**config.mk**
```make
export PLATFORM = asap7
export DESIGN_NAME = pipe_stage_reg
export DESIGN_NICKNAME = d
export VERILOG_FILES = /design/src/rtl/pipe_pkg.sv /design/src/rtl/pipe_entry_reg.sv /design/src/rtl/pipe_stage_reg.sv
export SDC_FILE = /design/constraint.sdc
export NUM_CORES = 1
export LEC_CHECK = 0
export BUFFER_PORTS_ARGS = -buffer_cell BUFx2_ASAP7_75t_R
export CAP_MARGIN = 20
export CORE_UTILIZATION = 49
export CORNER = TC
export DETAILED_ROUTE_END_ITERATION = 10
export PLACE_DENSITY = 0.75
export REMOVE_ABC_BUFFERS = 1
export SYNTH_ARGS = -nofsm -noshare
export SYNTH_HDL_FRONTEND = slang
export SYNTH_SLANG_ARGS = --single-unit
```
**constraint.sdc**
```tcl
# times in ps, capacitances in fF
create_clock -name clk -period 655 [get_ports clk]
set_input_delay 98.25 -clock clk [delete_from_list [all_inputs] [get_ports clk]]
set_output_delay 98.25 -clock clk [all_outputs]
set_load 1 [all_outputs]
```
**src/rtl/pipe_pkg.sv**
```systemverilog
// Shared pipeline-stage types: occupancy state encoding, per-stage bundle widths
// and field offsets used when packing/unpacking the ctrl/data bundles.
package pipe_pkg;

    typedef enum logic [1:0] {
        ST_EMPTY = 2'd0,
        ST_ONE   = 2'd1,
        ST_FULL  = 2'd2
    } pipe_state_e;

    localparam int IDEX_CTRL_W  = 8;
    localparam int IDEX_DATA_W  = 101;
    localparam int EXMEM_CTRL_W = 3;
    localparam int EXMEM_DATA_W = 69;
    localparam int MEMWB_CTRL_W = 2;
    localparam int MEMWB_DATA_W = 69;

    // EX/MEM control bits
    localparam int EXMEM_REGWRITE_BIT = 2;
    localparam int EXMEM_MEMTOREG_BIT = 1;
    localparam int EXMEM_MEMWRITE_BIT = 0;

    // EX/MEM data fields: {alu_result[31:0], write_reg[4:0], store_data[31:0]}
    localparam int EXMEM_STORE_LSB = 0;
    localparam int EXMEM_WREG_LSB  = 32;
    localparam int EXMEM_ALU_LSB   = 37;

    function automatic logic [EXMEM_DATA_W-1:0] exmem_pack_data(
        input logic [31:0] alu_result,
        input logic [4:0]  write_reg,
        input logic [31:0] store_data
    );
        return {alu_result, write_reg, store_data};
    endfunction

endpackage

```
**src/rtl/pipe_entry_reg.sv**
```systemverilog
// One stage entry: ctrl+data register with load enable and a ctrl-only clear,
// so a killed entry can never carry live control bits forward.
module pipe_entry_reg
    import pipe_pkg::*;
#(
    parameter int CTRL_W = EXMEM_CTRL_W,
    parameter int DATA_W = EXMEM_DATA_W
) (
    input  logic              clk,
    input  logic              rst_n,
    input  logic              i_load,
    input  logic              i_ctrl_clr,
    input  logic [CTRL_W-1:0] i_ctrl,
    input  logic [DATA_W-1:0] i_data,
    output logic [CTRL_W-1:0] o_ctrl,
    output logic [DATA_W-1:0] o_data
);

    logic [CTRL_W-1:0] r_ctrl;
    logic [DATA_W-1:0] r_data;

    always_ff @(posedge clk or negedge rst_n) begin
        if (!rst_n) begin
            r_ctrl <= '0;
            r_data <= '0;
        end else begin
            if (i_ctrl_clr) begin
                r_ctrl <= '0;
            end else if (i_load) begin
                r_ctrl <= i_ctrl;
            end
            if (i_load) begin
                r_data <= i_data;
            end
        end
    end

    assign o_ctrl = r_ctrl;
    assign o_data = r_data;

endmodule

```
**src/rtl/pipe_stage_reg.sv**
```systemverilog
// Edge-triggered pipeline stage register with valid/ready handshake, flush,
// and an optional skid entry that lets in_ready be a registered signal.
//
// state    | meaning
// ST_EMPTY | no entry held, out_valid=0
// ST_ONE   | main entry valid
// ST_FULL  | main and skid valid, in_ready=0 (SKID=1 only)
module pipe_stage_reg
    import pipe_pkg::*;
#(
    parameter int CTRL_W = EXMEM_CTRL_W,
    parameter int DATA_W = EXMEM_DATA_W,
    parameter bit SKID   = 1'b1
) (
    input  logic              clk,
    input  logic              rst_n,
    input  logic              flush,
    input  logic              in_valid,
    output logic              in_ready,
    input  logic [CTRL_W-1:0] in_ctrl,
    input  logic [DATA_W-1:0] in_data,
    output logic              out_valid,
    input  logic              out_ready,
    output logic [CTRL_W-1:0] out_ctrl,
    output logic [DATA_W-1:0] out_data,
    output logic [1:0]        occupancy
);

    pipe_state_e       r_state;
    logic              r_in_ready;
    logic              w_in_fire;
    logic              w_out_fire;
    logic              w_main_load;
    logic              w_skid_load;
    logic [CTRL_W-1:0] w_main_ctrl;
    logic [DATA_W-1:0] w_main_data;
    logic [CTRL_W-1:0] w_skid_ctrl;
    logic [DATA_W-1:0] w_skid_data;
    logic [CTRL_W-1:0] w_main_ctrl_d;
    logic [DATA_W-1:0] w_main_data_d;

    assign out_valid  = (r_state != ST_EMPTY);
    assign in_ready   = SKID ? r_in_ready : (!out_valid || out_ready);
    assign w_in_fire  = in_valid & in_ready;
    assign w_out_fire = out_valid & out_ready;
    assign occupancy  = r_state;
    assign out_ctrl   = out_valid ? w_main_ctrl : '0;
    assign out_data   = w_main_data;

    // Flush suppresses every load, which is what discards a same-cycle in_fire.
    always_comb begin
        w_main_load = 1'b0;
        w_skid_load = 1'b0;
        if (!flush) begin
            case (r_state)
                ST_EMPTY: w_main_load = w_in_fire;
                ST_ONE: begin
                    w_main_load = w_in_fire & w_out_fire;
                    w_skid_load = SKID & w_in_fire & ~w_out_fire;
                end
                ST_FULL:  w_main_load = w_out_fire;
                default:  w_main_load = 1'b0;
            endcase
        end
    end

    assign w_main_ctrl_d = (r_state == ST_FULL) ? w_skid_ctrl : in_ctrl;
    assign w_main_data_d = (r_state == ST_FULL) ? w_skid_data : in_data;

    always_ff @(posedge clk or negedge rst_n) begin
        if (!rst_n) begin
            r_state    <= ST_EMPTY;
            r_in_ready <= 1'b1;
        end else if (flush) begin
            r_state    <= ST_EMPTY;
            r_in_ready <= 1'b1;
        end else begin
            case (r_state)
                ST_EMPTY: begin
                    if (w_in_fire) r_state <= ST_ONE;
                end
                ST_ONE: begin
                    if (w_skid_load) begin
                        r_state    <= ST_FULL;
                        r_in_ready <= 1'b0;
                    end else if (!w_in_fire && w_out_fire) begin
                        r_state <= ST_EMPTY;
                    end
                end
                ST_FULL: begin
                    if (w_out_fire) begin
                        r_state    <= ST_ONE;
                        r_in_ready <= 1'b1;
                    end
                end
                default: begin
                    r_state    <= ST_EMPTY;
                    r_in_ready <= 1'b1;
                end
            endcase
        end
    end

    pipe_entry_reg #(.CTRL_W(CTRL_W), .DATA_W(DATA_W)) u_main (
        .clk        (clk),
        .rst_n      (rst_n),
        .i_load     (w_main_load),
        .i_ctrl_clr (flush),
        .i_ctrl     (w_main_ctrl_d),
        .i_data     (w_main_data_d),
        .o_ctrl     (w_main_ctrl),
        .o_data     (w_main_data)
    );

    generate
        if (SKID) begin : g_skid
            pipe_entry_reg #(.CTRL_W(CTRL_W), .DATA_W(DATA_W)) u_skid (
                .clk        (clk),
                .rst_n      (rst_n),
                .i_load     (w_skid_load),
                .i_ctrl_clr (flush),
                .i_ctrl     (in_ctrl),
                .i_data     (in_data),
                .o_ctrl     (w_skid_ctrl),
                .o_data     (w_skid_data)
            );
        end else begin : g_no_skid
            assign w_skid_ctrl = '0;
            assign w_skid_data = '0;
        end
    endgenerate

endmodule

```
**asap7_excerpts/config.mk**
```make
# Some lines of asap7/config.mk
# The design's config.mk overrides what is set with ?=.
export DONT_USE_CELLS          = *x1p*_ASAP7* *xp*_ASAP7*
export DONT_USE_CELLS          += SDF* ICG*
export MIN_ROUTING_LAYER       ?= M2
export MIN_CLK_ROUTING_LAYER   ?= M4
export MAX_ROUTING_LAYER       ?= M7
```
**asap7_excerpts/tech.lef**
```lef
# Some lines of asap7/lef/asap7_tech_1x_201209.lef
LAYER M1
  TYPE ROUTING ;
  DIRECTION VERTICAL ;
  PITCH 0.036 ;
  WIDTH 0.018 ;
END M1
LAYER M2
  TYPE ROUTING ;
  DIRECTION HORIZONTAL ;
  WIDTH 0.018 ;
  PITCH 0.045 0.036 ;
END M2
LAYER M3
  TYPE ROUTING ;
  DIRECTION VERTICAL ;
  PITCH 0.036 ;
  WIDTH 0.018 ;
END M3
LAYER M4
  TYPE ROUTING ;
  DIRECTION HORIZONTAL ;
  PITCH 0.048 ;
  WIDTH 0.024 ;
END M4
LAYER M5
  TYPE ROUTING ;
  DIRECTION VERTICAL ;
  PITCH 0.048 ;
  WIDTH 0.024 ;
END M5
LAYER M6
  TYPE ROUTING ;
  DIRECTION HORIZONTAL ;
  PITCH 0.064 ;
  WIDTH 0.032 ;
END M6
LAYER M7
  TYPE ROUTING ;
  DIRECTION VERTICAL ;
  PITCH 0.064 ;
  WIDTH 0.032 ;
  TYPE ROUTING ;
  DIRECTION VERTICAL ;
END M7
# Some lines of asap7/lef/asap7sc7p5t_28_R_1x_220121a.lef
SITE asap7sc7p5t
  CLASS CORE ;
  SIZE 0.054 BY 0.270 ;
END asap7sc7p5t
```
**asap7_excerpts/setRC.tcl**
```tcl
# Some lines of asap7/setRC.tcl
# kohm/um and fF/um, for estimates until the routed wires are extracted.
set_layer_rc -layer M2 -resistance 4.62311E-02 -capacitance 1.84542E-01
set_layer_rc -layer M3 -resistance 3.63251E-02 -capacitance 1.53955E-01
set_layer_rc -layer M4 -resistance 2.03083E-02 -capacitance 1.89434E-01
set_layer_rc -layer M5 -resistance 1.93005E-02 -capacitance 1.71593E-01
set_layer_rc -layer M6 -resistance 1.18619E-02 -capacitance 1.76146E-01
set_layer_rc -layer M7 -resistance 1.25311E-02 -capacitance 1.47030E-01
set_wire_rc -signal -resistance 3.23151E-02 -capacitance 1.73323E-01
set_wire_rc -clock -resistance 5.13971E-02 -capacitance 1.44549E-01
```
**asap7_excerpts/cells.lib**
```liberty
/* Parts of the Liberty data used for synthesis and timing (excerpt, values as in the source).
   Cells: for some kinds of gate, the type with the most total area after synthesis (run 1). Some
   cells of the worst setup path after layout (run 1) are included. Some of that path's arcs have
   their delay table, in full. Further tables are examples, with their first few index points only.
   All files have the units and conditions of the first. Everything else is left out. */
/* asap7/lib/NLDM/asap7sc7p5t_AO_RVT_TT_nldm_211120.lib.gz */
library (asap7sc7p5t_AO_RVT_TT_nldm_211120) {
  delay_model : table_lookup;
  capacitive_load_unit (1,ff);
  leakage_power_unit : "1pW";
  time_unit : "1ps";
  voltage_unit : "1V";
  input_threshold_pct_fall : 50;
  input_threshold_pct_rise : 50;
  nom_temperature : 25;
  nom_voltage : 0.7;
  output_threshold_pct_fall : 50;
  output_threshold_pct_rise : 50;
  slew_lower_threshold_pct_fall : 10;
  slew_lower_threshold_pct_rise : 10;
  slew_upper_threshold_pct_fall : 90;
  slew_upper_threshold_pct_rise : 90;
  operating_conditions (PVT_0P7V_25C) {
    process : 1;
    temperature : 25;
    voltage : 0.7;
  }
  cell (AO21x1_ASAP7_75t_R) {
    area : 0.08748;
    leakage_power () {
      value : 121.333;
    }
    pin (Y) {
      direction : output;
      function : "(A1 * A2) + (B)";
    }
    pin (A1) {
      direction : input;
      capacitance : 0.556025;
      rise_capacitance : 0.556025;
      fall_capacitance : 0.547479;
    }
    pin (A2) {
      direction : input;
      capacitance : 0.57002;
      rise_capacitance : 0.57002;
      fall_capacitance : 0.56961;
    }
    pin (B) {
      direction : input;
      capacitance : 0.570737;
      rise_capacitance : 0.56451;
      fall_capacitance : 0.570737;
    }
  }
}
/* asap7/lib/NLDM/asap7sc7p5t_INVBUF_RVT_TT_nldm_220122.lib.gz */
library (asap7sc7p5t_INVBUF_RVT_TT_nldm_211120) {
  lu_table_template (delay_template_7x7_x1) {
    variable_1 : input_net_transition;
    variable_2 : total_output_net_capacitance;
  }
  cell (BUFx2_ASAP7_75t_R) {
    area : 0.0729;
    pin (Y) {
      direction : output;
      function : "A";
      timing () {
        related_pin : "A";
        timing_sense : positive_unate;
        timing_type : combinational;
        cell_rise (delay_template_7x7_x1) {
          index_1 ("5, 10, 20, 40, 80, 160, 320");
          index_2 ("1.44, 2.88, 5.76, 11.52, 23.04, 46.08, 92.16");
          values ( \
            "17.1391, 20.4947, 26.5415, 38.1179, 60.9729, 106.576, 197.685", \
            "18.9382, 22.2233, 28.3809, 39.8884, 62.7182, 108.327, 199.436", \
            "22.2077, 25.515, 31.5351, 43.0399, 65.9169, 111.526, 202.637", \
            "27.6291, 31.04, 37.1229, 48.6769, 71.4952, 117.088, 208.215", \
            "34.9755, 38.488, 44.615, 56.2311, 79.1033, 124.755, 215.846", \
            "44.65, 48.4698, 54.6971, 66.3408, 89.2373, 135.164, 226.117", \
            "56.8816, 61.3067, 67.9985, 79.7046, 102.412, 148.057, 239.265" \
          );
        }
      }
    }
    pin (A) {
      direction : input;
      capacitance : 0.534279;
      rise_capacitance : 0.534279;
      fall_capacitance : 0.53423;
    }
  }
  cell (INVx2_ASAP7_75t_R) {
    area : 0.05832;
    pin (Y) {
      direction : output;
      function : "!A";
      timing () {
        related_pin : "A";
        timing_sense : negative_unate;
        timing_type : combinational;
        cell_rise (delay_template_7x7_x1) {
          index_1 ("5, 10, 20, 40, 80, 160, 320");
          index_2 ("1.44, 2.88, 5.76, 11.52, 23.04, 46.08, 92.16");
          values ( \
            "6.49347, 9.41474, 15.2047, 26.5584, 49.3146, 94.8683, 185.85", \
            "8.27935, 11.1874, 16.9408, 28.3718, 51.0889, 96.5722, 187.521", \
            "11.0707, 14.8192, 20.7805, 32.1129, 54.7735, 100.292, 191.147", \
            "14.8689, 20.0835, 27.8112, 39.6002, 62.1793, 107.58, 198.812", \
            "20.0249, 27.2426, 38.1003, 53.869, 77.4781, 122.866, 213.88", \
            "27.0267, 36.9854, 52.263, 74.0819, 105.708, 153.744, 243.782", \
            "36.7686, 50.5268, 71.2707, 101.886, 145.512, 209.626, 305.512" \
          );
        }
      }
    }
    pin (A) {
      direction : input;
      capacitance : 1.19281;
      rise_capacitance : 1.19281;
      fall_capacitance : 1.19161;
    }
  }
}
/* asap7/lib/NLDM/asap7sc7p5t_OA_RVT_TT_nldm_211120.lib.gz */
library (asap7sc7p5t_OA_RVT_TT_nldm_211120) {
  cell (OA21x2_ASAP7_75t_R) {
    area : 0.10206;
    leakage_power () {
      value : 177.822;
    }
    pin (Y) {
      direction : output;
      function : "(A1 * B) + (A2 * B)";
    }
    pin (A1) {
      direction : input;
      capacitance : 0.554684;
      rise_capacitance : 0.547145;
      fall_capacitance : 0.554684;
    }
    pin (A2) {
      direction : input;
      capacitance : 0.584891;
      rise_capacitance : 0.583924;
      fall_capacitance : 0.584891;
    }
    pin (B) {
      direction : input;
      capacitance : 0.572654;
      rise_capacitance : 0.572654;
      fall_capacitance : 0.565111;
    }
  }
}
/* asap7/lib/NLDM/asap7sc7p5t_SEQ_RVT_TT_nldm_220123.lib */
library (asap7sc7p5t_SEQ_RVT_TT_nldm_220123) {
  power_lut_template (passive_power_template_7x1) {
    variable_1 : input_transition_time;
  }
  cell (DFFASRHQNx1_ASAP7_75t_R) {
    area : 0.37908;
    leakage_power () {
      value : 288.555;
    }
    pin (QN) {
      direction : output;
      function : "IQN";
    }
    pin (CLK) {
      direction : input;
      capacitance : 0.462899;
      rise_capacitance : 0.462899;
      fall_capacitance : 0.461096;
      internal_power () {
        when : "(!D * !RESETN * !SETN * !QN)";
        rise_power (passive_power_template_7x1) {
          index_1 ("5, 10");
          values ( \
            "0.267014, 0.264108" \
          );
        }
      }
    }
    pin (D) {
      direction : input;
      capacitance : 0.561679;
      rise_capacitance : 0.561679;
      fall_capacitance : 0.558755;
    }
    pin (RESETN) {
      direction : input;
      capacitance : 0.73979;
      rise_capacitance : 0.73979;
      fall_capacitance : 0.737324;
    }
    pin (SETN) {
      direction : input;
      capacitance : 1.07945;
      rise_capacitance : 1.07724;
      fall_capacitance : 1.07945;
    }
    ff (IQN,IQNN) {
      clear : "!SETN";
      clocked_on : "CLK";
      next_state : "!D";
      preset : "!RESETN";
    }
  }
}
```
* Word level (Yosys, flattened, before mapping)
Cells that the tools add are included.
** Operators by class
- Bitwise logic cells :: 5
- Multiplexer cells :: 21
- Reduce and logical (&&, ||, !) cells :: 8
- Equal/unequal tests :: 7
** Operator list (count)
- $mux W69 :: 1
- $mux W3 :: 6
- $mux W2 :: 5
- $mux W1 :: 6
- $ne A3 B3 Y1 const B :: 2
- $pmux W1 S3 :: 2
- $pmux W2 S3 :: 1
- $reduce_and A3 Y1 :: 2
- $reduce_bool A2 Y1 :: 3
- $and A1 B1 Y1 :: 4
- $ne A4 B3 Y1 const B :: 1
- $ne A3 B2 Y1 const B :: 1
- $eq A2 B1 Y1 const B :: 1
- $eq A2 B2 Y1 const B :: 1
- $logic_not A2 Y1 :: 1
- $ne A2 B2 Y1 const B :: 1
- $logic_and A1 B1 Y1 :: 1
- $logic_not A1 Y1 :: 1
- $not A1 Y1 :: 1
** Storage, ports and cells
- Input bits :: 77
- Flip-flop bits (word level) :: 147
- Word-level logic and storage cells :: 47
- Output and inout bits :: 76

* Depth between registers and ports, before layout
Gate-level depths: netlist (run 1).
- Depth after elaboration :: 9
- Depth in mapped cells :: 7
- Depth with buffers taken out :: 4

* By module
From an unflattened synthesis (run 1), not the netlist that was laid out.
** Second synthesis, totals
- Cells, all modules :: 813
- Area, all modules :: 114.016 µm²
** Modules (own cells, without submodules)
- pipe_entry_reg :: times used 2, cells each 308, area an instance 47.327 µm², sequential area each 27.294 µm²
- pipe_stage_reg :: times used 1, cells each 197, area an instance 19.362 µm², sequential area each 1.137 µm²

* Worst setup path after synthesis (run 1)
OpenSTA, ideal clock, no wires.
- Kind :: input -> register
- Start :: in out_ready
- End :: reg u_main.r_data[0] (netlist: u_main.o_data[0])
- Required time :: 636.2 ps
- Stages :: 7
- Arrival time :: 282.3 ps
- Path slack :: 353.9 ps
- Path buffers :: 3
- Library setup time :: 18.8 ps
- Path through :: BUFx3 > OA211x2 > AO32x1 > BUFx6f > NAND2x2 > BUFx3 > OA21x2
** On the way
- Cells in the longest elaborated chain, start to end :: 4
** RTL lines
- from (decl) :: line pipe_stage_reg.sv:23 : input logic out_ready,
- $and A1 B1 Y1 (*) :: line pipe_stage_reg.sv:45 : assign w_out_fire = out_valid & out_ready;
- $and A1 B1 Y1 :: line pipe_stage_reg.sv:58 : w_main_load = w_in_fire & w_out_fire;
- $pmux W1 S3 (*) :: line pipe_stage_reg.sv:55 : case (r_state)
- $mux W1 (*) :: line pipe_stage_reg.sv:54 : if (!flush) begin
- to (signal assigned) :: line pipe_entry_reg.sv:33 : r_data <= i_data;
- to (decl) :: line pipe_entry_reg.sv:20 : logic [DATA_W-1:0] r_data;
Mark *: on every way between the ends. The rest lies on a longest branch, timed or not.
A chain may end at the register's enable or synchronous reset.

* Worst setup path in the final report (run 1)
- Start :: reg r_state[1] (netlist: occupancy[1])
- End :: out occupancy[1]
** RTL lines
- from (decl) :: line pipe_stage_reg.sv:29 : pipe_state_e r_state;
- from (signal assigned) :: line pipe_stage_reg.sv:72 : r_state <= ST_EMPTY;
- from (signal assigned) :: line pipe_stage_reg.sv:75 : r_state <= ST_EMPTY;
- from (signal assigned) :: line pipe_stage_reg.sv:80 : if (w_in_fire) r_state <= ST_ONE;
- to (decl) :: line pipe_stage_reg.sv:26 : output logic [1:0] occupancy
No word-level cell between the ends.

* Use of the excerpt's cells after synthesis (run 1)
** Instances and area
- DFFASRHQNx1 :: count 147, area 55.725 µm²
- AO21x1 :: count 216, area 18.896 µm²
- OA21x2 :: count 75, area 7.654 µm²
- BUFx2 :: count 52, area 3.791 µm²
- types not in the excerpt (15) :: count 325, area 22.526 µm²
- all cells :: count 815, area 108.592 µm²

* Slew, load and delay along the final worst setup path (run 1)
With extracted wires. A load is pins plus wire; the timer also models wire resistance, so a delay can differ from the table's value at that load.
** Start of the path
- Kind :: register -> output
- Launch clock arrival :: 83.0 ps
** Arcs
- DFFASRHQNx1 :: arc CLK to QN, edges rise to fall, wire delay to the input 0.0 ps, slew at the input 15.9 ps, load 5.92 fF, arc delay 84.7 ps
- INVx2 :: arc A to Y, edges fall to rise, wire delay to the input 0.1 ps, slew at the input 59.0 ps, load 30.90 fF, arc delay 78.0 ps
- BUFx3 :: arc A to Y, edges rise to rise, wire delay to the input 2.6 ps, slew at the input 154.8 ps, load 33.52 fF, arc delay 82.4 ps
- BUFx2 :: arc A to Y, edges rise to rise, wire delay to the input 6.9 ps, slew at the input 113.1 ps, load 1.14 fF, arc delay 38.2 ps
** End of the path
- Arrival time :: 376.0 ps
- Required time :: 556.8 ps
- Path slack :: 180.8 ps

==> flow_summary_export.csv, run 1 <==
group,metric,value,unit
sta,worst_slew_pin_slew,289,ps
clock_tree,cts_tree,"done",
critical_path,cp.required,557,ps
floorplan,dieArea,285,um^2
placement,dp_hpwl,1410,um
worst_hold_path,hold_class,"in -> async",
clock_tree,clock_latency,83,ps
sta,finClkSkew,5.85,ps
cells_and_area,num-nets-final,1156,
clock_tree,cts.clk_slew.worst_paths,16,ps
floorplan,die_h,16.9,um
logic_synthesis,synth_top_area_share,51.3,%
sta,layout_min_cycle_time,474,ps
sta,fmax,2.11,GHz
placement,place.gp.congestion,0.546,
routing,drcViolationCount,0,
cells_and_area,utilization,60.2,%
routing,wl_per_cell,1.92,um
cells_and_area,syn2layout_area_growth,20.1,%
grt,grt_pass1_vias,7698,
critical_path,crit_chain,"INVx2 -> BUFx3 -> BUFx2",
logic_synthesis,ys_seq_elements,147,
clock_tree,cts_sinks,147,
grt,grt_pass1_wl,3720,um
power_and_ir_drop,powerDensity,5960,nW/um^2
clock_tree,cts_resized,0,
power_and_ir_drop,clkPwrFrac,31.9,%
logic_synthesis,yosys_warnings,1,
logic_synthesis,netlist_area,109,um^2
logic_synthesis,synth_top_cell_by_area,"DFFASRHQNx1",
critical_path,crit_slowest_cell,"DFFASRHQNx1",
logic_synthesis,synth_cell_types,19,
power_and_ir_drop,power,0.777,mW
critical_path,endpoint_kind,"output port",
logic_synthesis,synthAdderAreaFrac,0,%
power_and_ir_drop,leakagePower,91.5,nW
clock_tree,numCtsBuffers,17,
power_and_ir_drop,intPower,0.549,mW
clock_tree,root_buffer,"BUFx4",
critical_path,max_stage_delay,85,ps
routing,vias,8053,
grt,grt_max_degree,82,
cells_and_area,layout-drive-gt1-share,32.0,%
floorplan,row_count,54,
critical_path,crit_arrival,376,ps
grt,grt-ovfl-total,0,
power_and_ir_drop,p_seq_share,41.6,%
cells_and_area,num_antenna_cells,0,
routing,drt-pass1-iter-count,4,
logic_synthesis,synthXorXnorAreaFrac,0,%
sta,setup_viol,0,
power_and_ir_drop,power_switching_share,29.3,%
routing,viasPerCell,6.71,
clock_tree,hold_buffers,0,
sta,finalHoldViolCount,0,
floorplan,initial_core_util,50.2,%
outcome,status,"completed",
logic_synthesis,yosysSeqAreaShare,51.3,%
sta,rsz0062_at_grt,"false",
logic_synthesis,synth_comb_area_leader,"compound AO/OA/AOI/OAI gates",
sta,finalCritPeriodShare,72.4,%
cells_and_area,final_cell_mix,"AO21x1, BUFx2, INVx1, DFFASRHQNx1, TIEHIx1",
floorplan,ios,153,
clock_tree,postCtsSetupBuffers,0,
floorplan,core_area,217,um^2
grt,grt_usage,10.0,%
power_and_ir_drop,ir_worst_vdd,1.69,mV
logic_synthesis,syn_inst,815,
sta,drv_slew,0,
cells_and_area,instances_no_fill,1200,
critical_path,crit_type,"reg -> out",
logic_synthesis,synth_compound_gate_area_share,25.3,%
logic_synthesis,synth_area_per_cell,0.133,um^2
cells_and_area,final_common_cell,"AO21x1",
placement,io_buffers,152,
clock_tree,cts_max_path_buffers,2,
logic_synthesis,synth_simple_gate_area_share,12.8,%
floorplan,die_w,16.9,um
placement,dp_cells,1168,
logic_synthesis,synthTopCellsByArea,"DFFASRHQNx1, AO21x1, OA21x2",
routing,postRouteAntennaNets,0,
routing,wirelength,2310,um
sta,relSlewSlack,9.75,%
routing,dr.first_iter.drc_count,196,
flow_run,maxCapViolCount,0,
critical_path,path_max_fanout,40,
power_and_ir_drop,power.switching,0.227,mW
clock_tree,h-tree-depth,4,
critical_path,start_kind,"flip-flop",
power_and_ir_drop,combPwrFrac,26.6,%
==> critical path: cells and delay by family, from the launching register on <==
| kind | cells | cell delay (ps) |
|---|---|---|
| flip-flops | 1 | 85 |
| buffers and inverters | 3 | 199 |
==> per-stage QoR <==
step           cell area, um^2  TNS (ps)  hold WS (ps)  worst slack (ps)
2_1_floorplan              110     -5744          68.1             -91.8
3_3_place_gp               125         0          69.5               180
3_5_place_dp               125         0          69.7               178
4_1_cts                    130         0          37.1               176
5_1_grt                    130         0          33.7               158
6_report                   130         0          31.6               181
==> worst paths after layout <==
path | endpoint | slack (ps) | cells past startpoint | startpoint
setup / recovery | occupancy[1] | 181 | 3 | occupancy[1]$_DFFE_PN0P_
hold / removal | g_skid.u_skid.o_data[27]$_DFFE_PN0P_ | 32 | 1 | rst_n
setup reg to reg | u_main.o_data[32]$_DFFE_PN0P_ | 219 | 5 | occupancy[0]$_DFFE_PN0P_
hold reg to reg | g_skid.u_skid.o_data[64]$_DFFE_PN0P_ | 70 | 2 | g_skid.u_skid.o_data[64]$_DFFE_PN0P_
max in group asynchronous | u_main.o_data[32]$_DFFE_PN0P_ | 456 | 2 | rst_n
min in group clk | g_skid.u_skid.o_ctrl[2]$_DFFE_PN0P_ | 39 | 2 | in_ctrl[2]
==> power by group through the flow <==
| stage | Combinational, mW | Sequential (mW) | Clock [mW] |
|---|---|---|---|
| 5_1_grt | 0.219 | 0.325 | 0.257 |
| 3_5_place_dp | 0.206 | 0.328 | 0 |
| 4_1_cts | 0.207 | 0.323 | 0.250 |
| 6_report | 0.206 | 0.323 | 0.248 |
| 2_1_floorplan | 0.145 | 0.328 | 0 |
| 3_3_place_gp | 0.204 | 0.327 | 0 |
==> cell usage after synthesis (all sizes together) <==
cell and instances:
OR3 1, OA21 75, DFFASRHQN 147, AND3 73
OA211 5, AND5 1, TIEHI 1, AO21 216
AND2 70, BUF 63, OAI21 1, NOR2 4
NAND2 5, AO32 2, INV 150, OR5 1
==> final cells by class <==
type / count / area (um^2)
clock buffers: 23 / 4.27
clock inverters: 9 / 0.846
fillers: 1200 / 86.1
inverters: 150 / 6.59
multi-input cells: 454 / 41.3
flip-flops and latches: 147 / 55.7
well taps: 108 / 3.15
tie cells: 147 / 6.43
repair buffers: 162 / 12.0
==> metal layers <==
| layer | track usage (%) | up-vias | wire (um) |
|---|---|---|---|
| M2 | 23.6 | 4393 | 844 |
| M4 | 3.34 | 94 | 291 |
| M5 | 2.89 | 0 | 88 |
| M6 | 0 | 0 | 0 |
| M1 | - | 3011 | - |
| M7 | 0 | - | 0 |
| M3 | 19.6 | 555 | 1080 |
==> flip-flops by register name, summed over array words and instances, names as in the netlist <==
| register | cells |
|---|---|
| u_main.o_ctrl | 3 |
| g_skid.u_skid.o_data | 69 |
| occupancy | 2 |
| u_main.o_data | 69 |
| g_skid.u_skid.o_ctrl | 3 |
| in_ready | 1 |
==> logic make-up after synthesis <==
kind of cell           Yosys count
AO/OA/AOI/OAI                  299
buffers and inverters          213
AND/OR/NAND/NOR                155
flip-flops                     147
other                            1
No activity file was read; power rests on OpenSTA's default activity.
==> run 2: changes to the inputs <==
==> constraint.sdc (replaced) <==
# times in ps, capacitances in fF
create_clock -name clk -period 500 [get_ports clk]
set_input_delay 75 -clock clk [delete_from_list [all_inputs] [get_ports clk]]
set_output_delay 75 -clock clk [all_outputs]
set_load 1 [all_outputs]
==> run 2 against run 1 <==
Effect of this change:
- die area unchanged
- first-iteration DRC count increased by 16%
- design area increased by 0.74%
- combinational power increased by 32%
- via count increased by 1.7%
- clock skew increased by 0.17 ps
- largest power group unchanged
==> flow_summary_export.csv, run 2 (same netlist as run 1, synthesis figures left out) <==
group,metric,value,unit
cells_and_area,num_antenna_cells,0,
floorplan,dieArea,285,um^2
routing,dr.first_iter.drc_count,227,
sta,rsz0062_at_grt,"false",
grt,grt_max_degree,92,
sta,drv_slew,0,
critical_path,r2r_start,"occupancy[0]$_DFFE_PN0P_",
clock_tree,cts_sinks,147,
clock_tree,cts_max_path_buffers,2,
floorplan,die_h,16.9,um
grt,grt-ovfl-total,0,
routing,wl_m2,856,um
outcome,status,"completed",
clock_tree,hold_buffers,0,
routing,m3_length,1110,um
critical_path,path_max_fanout,40,
sta,finClkSkew,6.02,ps
clock_tree,clock_latency,84,ps
critical_path,crit_arrival,348,ps
flow_run,maxCapViolCount,0,
power_and_ir_drop,powerDensity,7850,nW/um^2
floorplan,ios,153,
cells_and_area,syn2layout_area_growth,21.0,%
sta,worst_slew_pin_slew,256,ps
grt,grt_pass1_wl,3770,um
routing,drcViolationCount,0,
cells_and_area,final_common_cell,"AO21x1",
routing,wl_m4,313,um
routing,wirelength,2370,um
routing,drt-pass1-iter-count,4,
clock_tree,h-tree-depth,4,
sta,layout_min_cycle_time,423,ps
routing,vias,8187,
critical_path,cp.required,425,ps
sta,relSlewSlack,19.9,%
placement,place.gp.congestion,0.559,
power_and_ir_drop,leakagePower,93.1,nW
critical_path,endpoint_kind,"output port",
cells_and_area,num-nets-final,1160,
floorplan,row_count,54,
routing,postRouteAntennaNets,0,
worst_hold_path,hold_class,"in -> reg",
grt,grt_usage,10.2,%
sta,fmax,2.36,GHz
sta,finalHoldViolCount,0,
clock_tree,cts_tree,"done",
critical_path,r2r_slack,120,ps
cells_and_area,fillCellCount,1200,
sta,finalCritPeriodShare,84.6,%
clock_tree,cts.clk_slew.worst_paths,16,ps
placement,dp_hpwl,1480,um
critical_path,crit_type,"reg -> out",
routing,viasPerCell,6.80,
placement,place_ws,79.0,ps
critical_path,r2r-end,"u_main.o_data[62]$_DFFE_PN0P_",
clock_tree,cts_resized,0,
routing,wl_per_cell,1.96,um
sta,hold-worst-slack,15.7,ps
worst_hold_path,hold_end,"g_skid.u_skid.o_ctrl[1]$_DFFE_PN0P_",
clock_tree,numCtsBuffers,17,
critical_path,start_kind,"flip-flop",
worst_hold_path,hold_start,"in_ctrl[1]",
floorplan,initial_core_util,50.2,%
cells_and_area,layout-drive-gt1-share,32.2,%
critical_path,rr_worst_depth,6,
power_and_ir_drop,ir_worst_vdd,2.68,mV
clock_tree,root_buffer,"BUFx4",
sta,setup_viol,0,
sta,setup_ws,76.8,ps
worst_hold_path,hold_depth,2,
floorplan,die_w,16.9,um
cells_and_area,final_cell_mix,"AO21x1, BUFx2, INVx1, DFFASRHQNx1, TIEHIx1",
placement,io_buffers,152,
clock_tree,postCtsSetupBuffers,0,
grt,grt_pass1_vias,7631,
floorplan,core_area,217,um^2
[run 2: cell types whose count changed in the layout (fill, tap and decap cells not counted), sizes merged]
cell	previous run	this run
BUF	185	189
CKINVDC	0	1
INV	159	158
[run 2: layout make-up]
type	instances	area, um^2	area share, %
sequential	147	55.7	42.4
multi-input combinational	454	41.3	31.5
timing repair buffer	166	12.6	9.61
inverter	150	6.59	5.02
tie	147	6.43	4.89
clock buffer	23	4.51	3.43
tap	108	3.15	2.40
clock inverter	9	0.991	0.755
[run 2: how the worst max path moves through the flow]
stage,from,to,slack [ps],cells after the start
after floorplan,occupancy[1]$_DFFE_PN0P_,u_main.o_ctrl[0]$_DFFE_PN0P_,-247,4
after global routing,occupancy[0]$_DFFE_PN0P_,out_ctrl[2],65,5
final,occupancy[0]$_DFFE_PN0P_,out_ctrl[1],77,5
after CTS,occupancy[0]$_DFFE_PN0P_,out_ctrl[1],83,5
after detailed placement,flush,u_main.o_data[29]$_DFFE_PN0P_,79,6
after global placement,flush,u_main.o_data[47]$_DFFE_PN0P_,84,6
[run 2: report_power, final]
part           switching [mW]  internal [mW]  total [mW]  leakage [nW]
Combinational           0.136          0.137       0.272          59.8
Clock                   0.142          0.193       0.335          7.58
Sequential             0.0225          0.400       0.423          25.7
[run 2: stage by stage]
| stage | power [mW] | TNS, ps | utilization, % | std cells | area (um^2) |
|---|---|---|---|---|---|
| finish | 1.03 | 0 | 60.7 | 1204 | 131 |
| detailed placement | 0.701 | 0 | 58.1 | 1172 | 126 |
| CTS | 1.03 | 0 | 60.7 | 1204 | 131 |
| global route | 1.06 | 0 | 60.7 | 1204 | 131 |
| global placement | 0.698 | 0 | 58.1 | 1172 | 126 |
| floorplan | 0.620 | -19943 | - | 898 | 110 |
[run 2: worst max-delay path, cell delays in order (launching register included)]
cell	delay, ps
DFFASRHQNx1	59
BUFx3	42
BUFx3	63
AND2x2	47
NOR2x1	13
BUFx2	22
[run 2: routing by layer]
layer | GRT usage, % | up-vias | share of wire [%]
M1 | - | 3019 | -
M2 | 24.5 | 4435 | 36
M3 | 19.6 | 647 | 47
M4 | 3.53 | 84 | 13
M5 | 2.64 | 2 | 3.4
M6 | 0 | 0 | 0
M7 | 0 | - | 0
==> run 3: changes to the inputs <==
==> constraint.sdc (replaced) <==
# times in ps, capacitances in fF
create_clock -name clk -period 399 [get_ports clk]
set_input_delay 59.85 -clock clk [delete_from_list [all_inputs] [get_ports clk]]
set_output_delay 59.85 -clock clk [all_outputs]
set_load 1 [all_outputs]
==> run 3 against run 2 <==
Effect of this change:
- first-iteration DRC count decreased by 17%
- die area unchanged
- design area increased by 0.48%
- worst hold slack got worse by 9.3 ps
- utilization increased by 0.29 points
- wire length decreased by 1.1%
- setup slack got worse by 39 ps
- register-to-register slack got worse by 49 ps
==> flow_summary_export.csv, run 3 (same netlist as run 1, synthesis figures left out) <==
group,metric,value,unit
outcome,status,"completed",
routing,m3_length,1100,um
routing,dr.first_iter.drc_count,188,
sta,setup_viol,0,
power_and_ir_drop,power_switching_share,28.0,%
clock_tree,root_buffer,"BUFx4",
cells_and_area,final_common_cell,"AO21x1",
sta,relSlewSlack,33.8,%
worst_hold_path,hold_class,"in -> async",
cells_and_area,layout-drive-gt1-share,32.7,%
routing,drt-pass1-iter-count,4,
power_and_ir_drop,p_seq_share,40.6,%
grt,grt_max_degree,82,
cells_and_area,final_cell_mix,"AO21x1, BUFx2, INVx1, DFFASRHQNx1, TIEHIx1",
power_and_ir_drop,intPower,0.938,mW
routing,wl_m4,290,um
cells_and_area,fillCellCount,1199,
sta,finClkSkew,4.55,ps
sta,finalHoldViolCount,0,
critical_path,start_kind,"flip-flop",
cells_and_area,register_area,55.7,um^2
sta,hold-worst-slack,6.39,ps
clock_tree,clock_latency,83,ps
floorplan,row_count,54,
sta,layout_min_cycle_time,361,ps
critical_path,worst-path-buf-inv,3,
sta,final.setup.tns,0,ps
floorplan,dieArea,285,um^2
critical_path,endpoint_kind,"output port",
critical_path,max_stage_delay,85,ps
cells_and_area,num-nets-final,1169,
critical_path,crit_chain,"INVx2 -> BUFx3 -> BUFx2",
floorplan,initial_core_util,50.2,%
floorplan,core_area,217,um^2
placement,dp_hpwl,1480,um
routing,wl_per_cell,1.93,um
critical_path,crit_slowest_cell,"DFFASRHQNx1",
grt,grt_pass1_vias,7692,
clock_tree,h-tree-depth,4,
routing,drcViolationCount,0,
cells_and_area,num_antenna_cells,0,
placement,io_buffers,152,
critical_path,crit_family,"buffers and inverters",
cells_and_area,syn2layout_area_growth,21.5,%
power_and_ir_drop,powerDensity,9880,nW/um^2
critical_path,crit_arrival,301,ps
floorplan,die_w,16.9,um
power_and_ir_drop,ir_worst_vdd,3.84,mV
routing,viasPerCell,6.66,
clock_tree,cts_sinks,147,
critical_path,crit_type,"reg -> out",
placement,place.gp.congestion,0.542,
power_and_ir_drop,leakagePower,94.2,nW
sta,worst_slew_pin_slew,212,ps
clock_tree,cts_max_path_buffers,2,
grt,grt_pass1_wl,3750,um
routing,postRouteAntennaNets,0,
clock_tree,cts.clk_slew.worst_paths,15,ps
clock_tree,cts_tree,"done",
sta,drv_slew,0,
cells_and_area,design_area,132,um^2
power_and_ir_drop,clkPwrFrac,33.2,%
critical_path,cp.required,339,ps
sta,fmax,2.77,GHz
cells_and_area,multiInputGateArea,41.3,um^2
grt,grt_usage,10.1,%
routing,wirelength,2340,um
placement,dpl_cell_area,126,um^2
sta,rsz0062_at_grt,"false",
clock_tree,numCtsBuffers,17,
routing,wl_m2,861,um
routing,vias,8071,
power_and_ir_drop,power.switching,0.366,mW
floorplan,die_h,16.9,um
critical_path,path_max_fanout,40,
floorplan,ios,153,
sta,finalCritPeriodShare,90.4,%
power_and_ir_drop,combPwrFrac,26.2,%
grt,grt-ovfl-total,0,
flow_run,maxCapViolCount,0,
## run 3: changes by cell type in the layout (fill, tap and decap cells not counted), sizes merged
cell and delta:
BUF +13, INV -4, CKINVDC -1
## run 3: final timing paths
kind / start / end / slack, ps / depth (start not counted)
worst max register to register: occupancy[1]$_DFFE_PN0P_ / u_main.o_ctrl[2]$_DFFE_PN0P_ / 72 / 5
worst max-delay path: occupancy[1]$_DFFE_PN0P_ / occupancy[1] / 38 / 3
max in group asynchronous: rst_n / g_skid.u_skid.o_data[12]$_DFFE_PN0P_ / 279 / 2
worst min-delay path: rst_n / occupancy[1]$_DFFE_PN0P_ / 6 / 1
worst min register to register: g_skid.u_skid.o_data[42]$_DFFE_PN0P_ / g_skid.u_skid.o_data[42]$_DFFE_PN0P_ / 70 / 2
min in group clk: in_data[25] / g_skid.u_skid.o_data[25]$_DFFE_PN0P_ / 12 / 3
## run 3: final cells by class
class	instances	share of cell area (%)
inverters	150	4.99
flip-flops and latches	147	42.2
multi-input cells	454	31.3
well taps	108	2.39
clock inverters	4	0.276
repair buffers	175	10.1
clock buffers	27	3.86
tie cells	147	4.87
## run 3: power by group through the flow
stage	Sequential [mW]	Clock [mW]	Combinational, mW
floorplan	0.539	0	0.238
global placement	0.537	0	0.337
detailed placement	0.539	0	0.340
CTS	0.531	0.435	0.343
global route	0.534	0.448	0.363
finish	0.530	0.433	0.342
## run 3: what timing repair did
item,CTS,global route
endpoints found under the hold margin,3,1
setup buffers,0,0
hold buffers,3,1
gates resized for setup,0,0
## run 3: stage by stage
stage	power (mW)	worst slack [ps]	utilization, %	instances
global placement	0.874	70.5	58.3	1177
CTS	1.31	38.9	60.9	1211
finish	1.30	38.1	61.0	1212
floorplan	0.777	-348	-	898
global route	1.34	25.6	61.0	1212
detailed placement	0.878	64.7	58.3	1177
## run 3: worst register-to-register path, stage by stage (launching register included)
cell and delay, ps:
DFFASRHQNx1 85, OA211x2 54, AO32x2 43, BUFx3 62, AO21x1 40, OA211x2 36
## run 3: metal layers
metal	track usage [%]	vias up	part of all wire (%)
M7	0	-	0
M6	0	0	0
M5	2.90	0	3.7
M4	3.74	92	12
M3	20.0	560	47
M2	23.2	4383	37
M1	-	3036	-
